<file path="src/rtl/mem_sys_arbiter.sv">
`default_nettype none
// ============================================================================
// Module   : mem_sys_arbiter
// Purpose  : Two-port round-robin arbiter and access sequencer in front of the
//            single-port byte-write memory system. A granted request is
//            checked for func3 legality and alignment. A legal one is issued
//            as one memory access (IDLE -> ISSUE [-> RESP]). An illegal one is
//            acked and then reported with a one-cycle err pulse.
// Ports    : clk, rst             - clock, asynchronous active-high reset
//            pN_req/store/func3/addr/wdata - requester N payload (N = 0, 1)
//            pN_ack/rvalid/rdata/err       - requester N handshake/result
//            mem_ena/store/func3/addr/wdata - memory-system command port
//            mem_load_data                  - receiver output (load word)
// Revision : 1.0 - initial release
// ============================================================================
module mem_sys_arbiter #(
    parameter int ADDR_W = 6
) (
    input  logic              clk,
    input  logic              rst,
    input  logic              p0_req,
    input  logic              p0_store,
    input  logic [2:0]        p0_func3,
    input  logic [ADDR_W-1:0] p0_addr,
    input  logic [31:0]       p0_wdata,
    output logic              p0_ack,
    output logic              p0_rvalid,
    output logic [31:0]       p0_rdata,
    output logic              p0_err,
    input  logic              p1_req,
    input  logic              p1_store,
    input  logic [2:0]        p1_func3,
    input  logic [ADDR_W-1:0] p1_addr,
    input  logic [31:0]       p1_wdata,
    output logic              p1_ack,
    output logic              p1_rvalid,
    output logic [31:0]       p1_rdata,
    output logic              p1_err,
    output logic              mem_ena,
    output logic              mem_store,
    output logic [2:0]        mem_func3,
    output logic [ADDR_W-1:0] mem_addr,
    output logic [31:0]       mem_wdata,
    input  logic [31:0]       mem_load_data
);

    localparam logic [1:0] S_IDLE  = 2'd0;
    localparam logic [1:0] S_ISSUE = 2'd1;
    localparam logic [1:0] S_RESP  = 2'd2;

    logic [1:0]        r_state;
    logic              r_ptr;      // port favoured on the next contended grant
    logic              r_owner;    // port that owns the access in flight
    logic              r_store;
    logic [2:0]        r_func3;
    logic [ADDR_W-1:0] r_addr;
    logic [31:0]       r_wdata;
    logic              r_err0;
    logic              r_err1;
    logic              r_rvalid0;
    logic              r_rvalid1;
    logic [31:0]       r_rdata0;
    logic [31:0]       r_rdata1;

    logic              w_idle;
    logic              w_gnt0;
    logic              w_gnt1;
    logic              w_sel_store;
    logic [2:0]        w_sel_func3;
    logic [ADDR_W-1:0] w_sel_addr;
    logic [31:0]       w_sel_wdata;
    logic              w_f3_ok;
    logic              w_align_ok;
    logic              w_legal;

    // Grants happen only in IDLE; with both requesting, the pointer decides.
    assign w_idle = (r_state == S_IDLE);
    assign w_gnt0 = w_idle & p0_req & (~p1_req | ~r_ptr);
    assign w_gnt1 = w_idle & p1_req & (~p0_req |  r_ptr);

    assign w_sel_store = w_gnt1 ? p1_store : p0_store;
    assign w_sel_func3 = w_gnt1 ? p1_func3 : p0_func3;
    assign w_sel_addr  = w_gnt1 ? p1_addr  : p0_addr;
    assign w_sel_wdata = w_gnt1 ? p1_wdata : p0_wdata;

    always_comb begin
        w_f3_ok = 1'b0;
        case (w_sel_func3)
            3'b000, 3'b001, 3'b010: w_f3_ok = 1'b1;
            3'b100, 3'b101:         w_f3_ok = ~w_sel_store;  // unsigned forms are load-only
            default:                w_f3_ok = 1'b0;
        endcase
        w_align_ok = 1'b1;
        case (w_sel_func3[1:0])
            2'b01:   w_align_ok = ~w_sel_addr[0];
            2'b10:   w_align_ok = (w_sel_addr[1:0] == 2'b00);
            default: w_align_ok = 1'b1;
        endcase
    end

    assign w_legal = w_f3_ok & w_align_ok;

    always_ff @(posedge clk or posedge rst) begin
        if (rst) begin
            r_state   <= S_IDLE;
            r_ptr     <= 1'b0;
            r_owner   <= 1'b0;
            r_store   <= 1'b0;
            r_func3   <= 3'b000;
            r_addr    <= '0;
            r_wdata   <= 32'd0;
            r_err0    <= 1'b0;
            r_err1    <= 1'b0;
            r_rvalid0 <= 1'b0;
            r_rvalid1 <= 1'b0;
            r_rdata0  <= 32'd0;
            r_rdata1  <= 32'd0;
        end else begin
            r_err0    <= w_gnt0 & ~w_legal;
            r_err1    <= w_gnt1 & ~w_legal;
            r_rvalid0 <= 1'b0;
            r_rvalid1 <= 1'b0;
            case (r_state)
                S_IDLE: begin
                    if (w_gnt0 | w_gnt1) begin
                        // Pointer flips on every grant, rejected ones included.
                        r_ptr <= w_gnt0;
                        if (w_legal) begin
                            r_owner <= w_gnt1;
                            r_store <= w_sel_store;
                            r_func3 <= w_sel_func3;
                            r_addr  <= w_sel_addr;
                            r_wdata <= w_sel_wdata;
                            r_state <= S_ISSUE;
                        end
                    end
                end
                S_ISSUE: begin
                    r_state <= r_store ? S_IDLE : S_RESP;
                end
                S_RESP: begin
                    // func3/addr are still held, so the receiver output is valid now.
                    if (r_owner) begin
                        r_rdata1  <= mem_load_data;
                        r_rvalid1 <= 1'b1;
                    end else begin
                        r_rdata0  <= mem_load_data;
                        r_rvalid0 <= 1'b1;
                    end
                    r_state <= S_IDLE;
                end
                default: begin
                    r_state <= S_IDLE;
                end
            endcase
        end
    end

    assign p0_ack    = w_gnt0;
    assign p1_ack    = w_gnt1;
    assign p0_err    = r_err0;
    assign p1_err    = r_err1;
    assign p0_rvalid = r_rvalid0;
    assign p1_rvalid = r_rvalid1;
    assign p0_rdata  = r_rdata0;
    assign p1_rdata  = r_rdata1;

    assign mem_ena   = (r_state == S_ISSUE);
    assign mem_store = r_store & mem_ena;
    assign mem_func3 = r_func3;
    assign mem_addr  = r_addr;
    assign mem_wdata = r_wdata;

endmodule
`default_nettype wire

</file>
<file path="config.mk">
export PLATFORM = ihp-sg13g2
export DESIGN_NAME = mem_sys_arbiter
export DESIGN_NICKNAME = d
export VERILOG_FILES = /design/src/rtl/mem_sys_arbiter.sv
export SDC_FILE = /design/constraint.sdc
export NUM_CORES = 1
export LEC_CHECK = 0
export CORE_ASPECT_RATIO = 1.1
export CORE_UTILIZATION = 55
export CTS_CLUSTER_SIZE = 5
export DETAILED_ROUTE_END_ITERATION = 16
export DONT_BUFFER_PORTS = 1
export GPL_TIMING_DRIVEN = 0
export PLACE_DENSITY = 0.75
export SLEW_MARGIN = 20
export SYNTH_ARGS = -nofsm -noshare
export SYNTH_HDL_FRONTEND = slang
export SYNTH_SLANG_ARGS = --single-unit
</file>
<file path="constraint.sdc">
create_clock -name clk -period 3.1 [get_ports clk]
set_clock_uncertainty 0.15 [all_clocks]
set_input_delay 0.31 -clock clk [delete_from_list [all_inputs] [get_ports clk]]
set_output_delay 0.31 -clock clk [all_outputs]
set_load 0.01 [all_outputs]
</file>
==> results of run 1 <==
==> report_power, final <==
part | total, mW | internal (mW) | switching [mW]
clock network | 1.24 | 0.778 | 0.462
registers | 3.49 | 2.96 | 0.527
logic | 0.993 | 0.690 | 0.304
==> sequential cells by signal, summed over array words and instances (netlist names), 2 cells and up <==
name	flops
p0_rdata	32
mem_addr	6
mem_func3	3
p1_rdata	32
r_state	2
mem_wdata	32
==> worst min-delay path by stage <==
stage	start	endpoint	slack (ps)	cells past startpoint
final	p1_addr[1]	p1_err	40	3
after global routing	p1_addr[1]	p1_err	10	3
after CTS	p1_addr[1]	mem_addr[1]	-40	2
after detailed placement	r_store	r_state[1]	110	1
after global placement	r_store	r_state[1]	110	1
after floorplan	r_store	r_state[1]	90	1
==> cell usage after synthesis <==
master,n
or2_1,2
a21o_1,1
buf_1,7
inv_1,3
a21oi_1,1
nand3_1,2
nand2b_1,1
buf_2,4
nor2_1,1
and2_1,2
a221oi_1,2
buf_4,1
nor2b_1,6
and3_1,1
mux2_1,149
nor2_2,1
nand2_1,2
inv_2,1
nor4_1,2
a22oi_1,1
buf_8,4
dfrbpq_1,114
==> routing by layer <==
metal | share of wire (%) | GRT usage [%] | vias up | routed length, um
Metal1 | - | - | 1630 | -
Metal2 | 55 | 26.9 | 1722 | 12200
Metal3 | 43 | 16.2 | 83 | 9420
Metal4 | 2.1 | 0 | 2 | 457
Metal5 | 0.0090 | 0 | - | 2
==> area by class of cell <==
type	instances	area share, %
clock inverters	14	0.642
multi-input cells	174	24.8
plain buffers	16	1.65
clock buffers	49	7.21
inverters	4	0.199
repair buffers	153	18.4
flip-flops and latches	114	47.0
==> through the flow <==
step	setup slack [ps]	hold WS, ps	TNS (ps)
2_1_floorplan	477	87.4	0
3_3_place_gp	-99.8	107	-9270
3_5_place_dp	1370	106	0
4_1_cts	1020	-36.6	0
5_1_grt	801	13.1	0
6_report	836	36.8	0
==> timing repair <==
action	in CTS	in global routing
gates resized for setup	0	0
hold endpoints to repair	109	9
hold buffers	101	18
==> worst max-delay path: stages <==
cell	delay, ps
dlygate4sd3_1	400
nand2b_1	60
nand3_1	160
inv_2	60
buf_1	200
buf_2	150
buf_1	270
mux2_1	220
dlygate4sd3_1	410
mux2_1	160
==> cell families after synthesis <==
kind of cell	share of synthesized area, %
AO/OA/AOI/OAI	0.704
buffers and inverters	2.51
flip-flops	63.8
multiplexers	30.9
AND/OR/NAND/NOR	2.11
==> layout by cell type, fill, tap and decap left out, drive strengths merged <==
master and count:
a221oi 2, and3 1, inv 18, nor2 2, mux2 149, nor4 2
nand2b 1, nand2 2, or2 2, nor2b 6, a22oi 1, a21o 1
dfrbpq 114, nand3 2, buf 99, dlygate4sd3 119, a21oi 1, and2 2
==> run metrics, run 1 <==
final slew viol count 0; area of the multi-input gates 2950 um2; FF+latch area 5580 um2; RSZ-0062 raised after global routing no; vias in the first global route 3500; GR Util All Layers 10.5%; Skew-Pair Late Insertion Delay 420 ps; Critical Path Fanout Max 8; Tot Pwr 5.72 mW; Final Wtd Congestion 0.601; R2R Setup Slk 870 ps; PwrDens 482 nW/um2; nets@finish 632; Mapped Area 8750 um2; CTS max path bufs 3; fin util 77.0%; Reg2Reg Launch Point r_state[0]; CTS buffer count 49; critical path capture point type flop; I/O Buffers 0; postcts setup bufs 0; Post-DP HPWL 14000 um; post-synthesis cell count 308; outcome finished, violations left; CTS tree done; FF+latch count, synth 114; Antenna diodes 0; Cell Area, Placed 9000 um2; post-synth top area share 63.8%; first-pass GRT wire length 29800 um; Die W 155 um; reg2reg path depth 9; vias per inst 6.56; Worst-path clk slew 40 ps; Critical Path RT 3250 ps; fin cells 524; Seq/Total Area, Yosys 63.8%; Site Rows 34; Tcrit/Tclk final 73.0%; Core ar. 15400 um2; Initial Util 56.8%; Worst setup endpoint mem_func3[0]; ratio of cells with drive above 1 in the final layout 11.5%; Fmax achieved 442 MHz; # DRC 0; placed insts 342; max_slew headroom 87.7%; Synthesis Warnings 1; origin of the worst setup path p0_req; Crit Path Class input port to flop; Final min period 2260 ps; GRT overflow 0; total number of vias 3437; worst endpoint data arrival time 2410 ps; syn avg cell area 28.4 um2; number of fillers in the final layout 509; Syn Nets 428; antenna violations before repair 0; remaining antenna violation count 0; Max Cap Viol 0; wire per inst 42.2 um; fin area 11900 um2; Area Growth Syn to Fin 35.7%; # clock sinks 114; post-synth cell types 22; violated checks fanout limit; Setup violations, final 0; Critical R2R Capture mem_func3[0]; Worst Tran Pin Value 309 ps; Final Hold Viols 0; 1st-iter DRT viols 154; first-pass detailed-route iteration total 4; WL final 22100 um; Die Height 167 um; biggest area consumer among synthesized cells dfrbpq_1; largest net degree at the start of global routing 17; I/O pin count 233; CTS root buffer buf_4; startpoint types input port; max-fanout violation count 1; Leak 352 nW; Die ar. 26000 um2; VDD IR max 7.13 mV; Area contributors post-synth dfrbpq_1 64%, mux2_1 31%, buf_8 1.1%; hold crit path type input port to flop; H-tree levels 5; tap cells 0
Note: power is estimated with default switching activity, not from simulation.
==> inputs of run 2 (changes only) <==
==> constraint.sdc (replaced) <==
create_clock -name clk -period 2.1 [get_ports clk]
set_clock_uncertainty 0.15 [all_clocks]
set_input_delay 0.21 -clock clk [delete_from_list [all_inputs] [get_ports clk]]
set_output_delay 0.21 -clock clk [all_outputs]
set_load 0.01 [all_outputs]
==> run 2 against run 1 <==
Net effect: cell count grew 0.38%; the run still ends with fanout limit unresolved; non-clock buffer count grew 2; clock power grew 49%; critical path depth shrank 2; hold slack gained 0.67 ps; via count shrank 0.41%; utilization grew 0.16 points; sequential share of layout area shrank 0.10 points; setup slack lost 610 ps.
==> run metrics, run 2 (same netlist as run 1, synthesis figures left out) <==
Critical R2R Capture mem_wdata[14]; WP buf/inv 4; worst endpoint data arrival time 2030 ps; tap cells 0; Setup violations, final 0; total number of vias 3423; Final Wtd Congestion 0.633; vias per inst 6.51; Skew-Pair Late Insertion Delay 430 ps; hold crit path type input port to flop; wire per inst 42.1 um; ratio of cells with drive above 1 in the final layout 11.6%; Final min period 1870 ps; I/O Buffers 0; H-tree levels 5; largest net degree at the start of global routing 17; Site Rows 34; area of the multi-input gates 2950 um2; Max Cap Viol 0; Critical Path Fanout Max 8; Top Family by Delay on Critical Path buffers and inverters; Worst Hold Launch p0_addr[0]; reg2reg path depth 8; Crit Path Class flop to flop; WL final 22200 um; first-pass GRT wire length 30900 um; I/O pin count 233; Reg2Reg Launch Point r_state[0]; Worst Tran Pin Value 286 ps; first-pass detailed-route iteration total 4; Core ar. 15400 um2; Initial Util 56.8%; violated checks fanout limit; Worst path slowest cell dlygate4sd3_1; GR Util All Layers 11.1%; critical path capture point type flop; CTS buffer count 49; CTS max path bufs 3; FF+latch area 5580 um2; GRT overflow 0; R2R Setup Slk 230 ps; startpoint types flop; RSZ-0062 raised after global routing no; Worst Hold End p0_err; Final Hold Viols 0; crit path cell chain nor2_2 > nand3_1 > inv_2 > buf_1 > buf_2 > mux2_1 > dlygate4sd3_1 > mux2_1; VDD IR max 10.8 mV; 1st-iter DRT viols 196; Leak 353 nW; # DRC 0; Tcrit/Tclk final 89.1%; CTS tree done; Die Height 167 um; nets@finish 634; # clock sinks 114; max-fanout violation count 1; Worst-path clk slew 40 ps; Die ar. 26000 um2; PwrDens 703 nW/um2; remaining antenna violation count 0; setup TNS 0 ps; final slew viol count 0; outcome finished, violations left; commonest non-fill, non-tap cell in the layout mux2_1; Post-DP HPWL 14100 um; CP peak stage delay 380 ps; CTS root buffer buf_4; vias in the first global route 3566; Die W 155 um; Antenna diodes 0; Fmax achieved 535 MHz; antenna violations before repair 0; max_slew headroom 88.6%; Hold Crit Depth 4; most used cell, CP mux2_1; CTS resizes 0; Area Growth Syn to Fin 36.0%; Tot Pwr 8.37 mW; Critical Path RT 2260 ps; number of fillers in the final layout 498; commonest non-fill, non-tap cells in the layout 149 x mux2_1, 120 x dlygate4sd3_1, 114 x dfrbpq_1, 42 x buf_1, 34 x buf_4
==> run 2: changes by cell type in the layout (fill, tap and decap cells not counted), sizes merged <==
cell	change
buf	+1
dlygate4sd3	+1
==> run 2: worst max path at each step <==
stage / from / endpoint / depth (start not counted)
after floorplan: rst / mem_addr[0] / 1
after global placement: rst / mem_wdata[25] / 1
after detailed placement: r_state[0] / mem_wdata[29] / 9
after CTS: r_state[0] / mem_wdata[30] / 8
after global routing: r_state[0] / mem_addr[0] / 8
final: r_state[0] / mem_wdata[14] / 8
==> run 2: tightest hold or removal path, stage by stage <==
cell      delay, ps
a221oi_1        100
or2_1           120
mux2_1          110
nor2b_1          40
==> run 2: where the power goes <==
| group | switching, mW | total, mW | internal, mW |
|---|---|---|---|
| Sequential | 0.781 | 5.15 | 4.37 |
| Combinational | 0.425 | 1.37 | 0.942 |
| Clock | 0.703 | 1.85 | 1.15 |
| Total | 1.91 | 8.37 | 6.46 |
==> run 2: routing by layer <==
layer | vias to the layer above | global-route usage (%) | wire length (um)
Metal1 | 1632 | - | -
Metal2 | 1693 | 29.7 | 12500
Metal3 | 96 | 15.7 | 9020
Metal4 | 2 | 0.430 | 609
Metal5 | - | 0 | 7
==> run 2: layout make-up <==
cell class                 instances  share of cell area [%]
buffer                            16                    1.65
clock buffer                      49                    7.20
clock inverter                    14                   0.640
inverter                           4                   0.213
multi-input combinational        174                    24.8
sequential                       114                    46.9
timing repair buffer             155                    18.6
==> run 2: timing repair <==
action,4_1_cts,5_1_grt
setup buffers,0,0
hold buffers,101,19
hold endpoints to repair,110,20
==> run 2: per-stage QoR <==
stage                     instances  area [um2]  util [%]  setup slack [ps]  hold WS, ps
after floorplan                 308        8760         -               533         87.4
after global placement          308        8760      56.8               240          108
after detailed placement        343        9010      58.4               360          112
after CTS                       507       11600      75.2               230         -148
after global routing            526       11900      77.2              91.2         7.68
final                           526       11900      77.2               229         37.4
==> inputs of run 3 (changes only) <==
--- a/config.mk
+++ b/config.mk
@@ -11,7 +11,7 @@
 export DETAILED_ROUTE_END_ITERATION = 16
 export DONT_BUFFER_PORTS = 1
 export GPL_TIMING_DRIVEN = 0
-export PLACE_DENSITY = 0.75
+export PLACE_DENSITY = 0.78
 export SLEW_MARGIN = 20
 export SYNTH_ARGS = -nofsm -noshare
 export SYNTH_HDL_FRONTEND = slang
==> constraint.sdc (replaced) <==
create_clock -name clk -period 1.5 [get_ports clk]
set_clock_uncertainty 0.15 [all_clocks]
set_input_delay 0.15 -clock clk [delete_from_list [all_inputs] [get_ports clk]]
set_output_delay 0.15 -clock clk [all_outputs]
set_load 0.01 [all_outputs]
==> run 3 against run 2 <==
Net effect: the run ends with hold timing, fanout limit unresolved; utilization rose by 2.0 points; count of clock-buffer cells in the layout is the same; total power is 42% higher; flip-flop and latch count unchanged; sequential power is 40% higher; first-iteration DRC count grew 8.7%; routed wire length rose by 7.0%; largest power group unchanged; highest routed layer is now Metal4.
==> run metrics, run 3 (same netlist as run 1, synthesis figures left out) <==
Die ar. 26000 um2; total number of vias 3599; Die W 155 um; Worst Tran Pin Value 262 ps; vias in the first global route 3612; vias per inst 6.63; max-fanout violation count 1; CTS root buffer buf_4; violated checks hold timing, fanout limit; WL final 23700 um; critical path capture point type flop; H-tree levels 5; antenna violations before repair 0; Worst path slowest cell dlygate4sd3_1; startpoint types flop; commonest non-fill, non-tap cell in the layout mux2_1; first-pass detailed-route iteration total 4; crit path cell chain nor2_2 > nand3_1 > inv_2 > buf_1 > mux2_1 > dlygate4sd3_1 > mux2_1; placed insts 342; remaining antenna violation count 0; tap cells 0; Cell Area, Placed 9010 um2; hold crit path type input port to flop; Max Cap Viol 0; Worst-path clk slew 40 ps; outcome finished, violations left; Fmax achieved 685 MHz; commonest non-fill, non-tap cells in the layout 149 x mux2_1, 120 x dlygate4sd3_1, 111 x dfrbpq_1, 44 x buf_1, 38 x buf_4; Crit Path Class flop to flop; worst endpoint data arrival time 1610 ps; post-route worst setup slack 40.8 ps; Fin Hold WS -12.3 ps; # DRC 0; WP buf/inv 3; Final Wtd Congestion 0.641; GR Util All Layers 11.4%; Setup violations, final 0; Skew-Pair Late Insertion Delay 420 ps; RSZ-0062 raised after global routing yes; wire per inst 43.7 um; GRT overflow 0; CTS buffer count 49; Post-DP HPWL 14200 um; Top Family by Delay on Critical Path buffers and inverters; I/O Buffers 0; largest net degree at the start of global routing 17; Final Hold Viols 2; Core ar. 15400 um2; Initial Util 56.8%; CTS tree done; PwrDens 976 nW/um2; first-pass GRT wire length 32000 um; CP peak stage delay 380 ps; number of fillers in the final layout 470; Site Rows 34; VDD IR max 12.2 mV; most used cell, CP mux2_1; Critical Path Fanout Max 3; Area Growth Syn to Fin 39.5%; Antenna diodes 0; Critical Path RT 1650 ps; Leak 343 nW; fin area 12200 um2; final slew viol count 0; Final min period 1460 ps; Tcrit/Tclk final 97.3%; ratio of cells with drive above 1 in the final layout 14.7%; fin cells 543; nets@finish 651; fin util 79.2%; pre-CTS setup slack -300 ps; max_slew headroom 89.6%; CTS max path bufs 3; 1st-iter DRT viols 213; I/O pin count 233; Die Height 167 um; # clock sinks 114
run 3: changes by cell type in the layout (fill, tap and decap cells not counted):
cell,delta
buf_16,+2
and3_2,+1
buf_2,+5
dfrbpq_1,-3
inv_4,+1
buf_4,+4
and3_1,-1
dfrbpq_2,+3
buf_8,+4
inv_2,-1
buf_1,+2
run 3: worst reg2reg max path: stages (launching register included):
cell	delay, ps
dfrbpq_2	200
nor2_2	70
nand3_1	130
inv_2	60
buf_1	90
mux2_1	160
dlygate4sd3_1	380
mux2_1	110
run 3: final cells by class:
class | count | area, um2 | area share [%]
multi-input cells | 174 | 2950 | 24.2
plain buffers | 16 | 243 | 1.99
repair buffers | 172 | 2470 | 20.2
clock buffers | 49 | 856 | 7.01
clock inverters | 14 | 76.2 | 0.624
flip-flops and latches | 114 | 5590 | 45.8
inverters | 4 | 29.0 | 0.238
run 3: worst paths after layout:
kind,from,to,slack [ps],cells after the start
max,r_state[0],mem_addr[4],40,7
min,p0_func3[0],p0_err,-10,4
max reg2reg,r_state[0],mem_addr[4],40,7
min reg2reg,r_store,r_state[1],120,1
max in group asynchronous,rst,mem_wdata[5],480,6
min in group asynchronous,rst,p0_rdata[21],0,3
run 3: where the power goes:
| part | switching [mW] | internal [mW] |
|---|---|---|
| Combinational | 0.661 | 1.43 |
| Sequential | 1.11 | 6.12 |
| Clock | 0.987 | 1.61 |
| Total | 2.76 | 9.16 |
run 3: timing repair:
item | 4_1_cts | 5_1_grt
resized for setup | 15 | 20
endpoints found under the hold margin | 110 | 19
pin swaps | 2 | 4
setup buffers | 13 | 8
hold buffers | 101 | 20
setup endpoints to repair | 52 | 50
run 3: metrics by stage:
step | setup TNS (ps) | power, mW
3_3_place_gp | 0 | 8.71
4_1_cts | 0 | 11.7
3_5_place_dp | -9290 | 8.84
2_1_floorplan | 0 | 8.19
5_1_grt | -2.64 | 12.4
6_report | 0 | 11.9
run 3: routing by layer:
layer	track usage [%]	wire length, um	vias to the layer above
Metal1	-	-	1669
Metal2	28.8	12500	1804
Metal3	17.8	10300	126
Metal4	0.310	876	0
Metal5	0	0	-
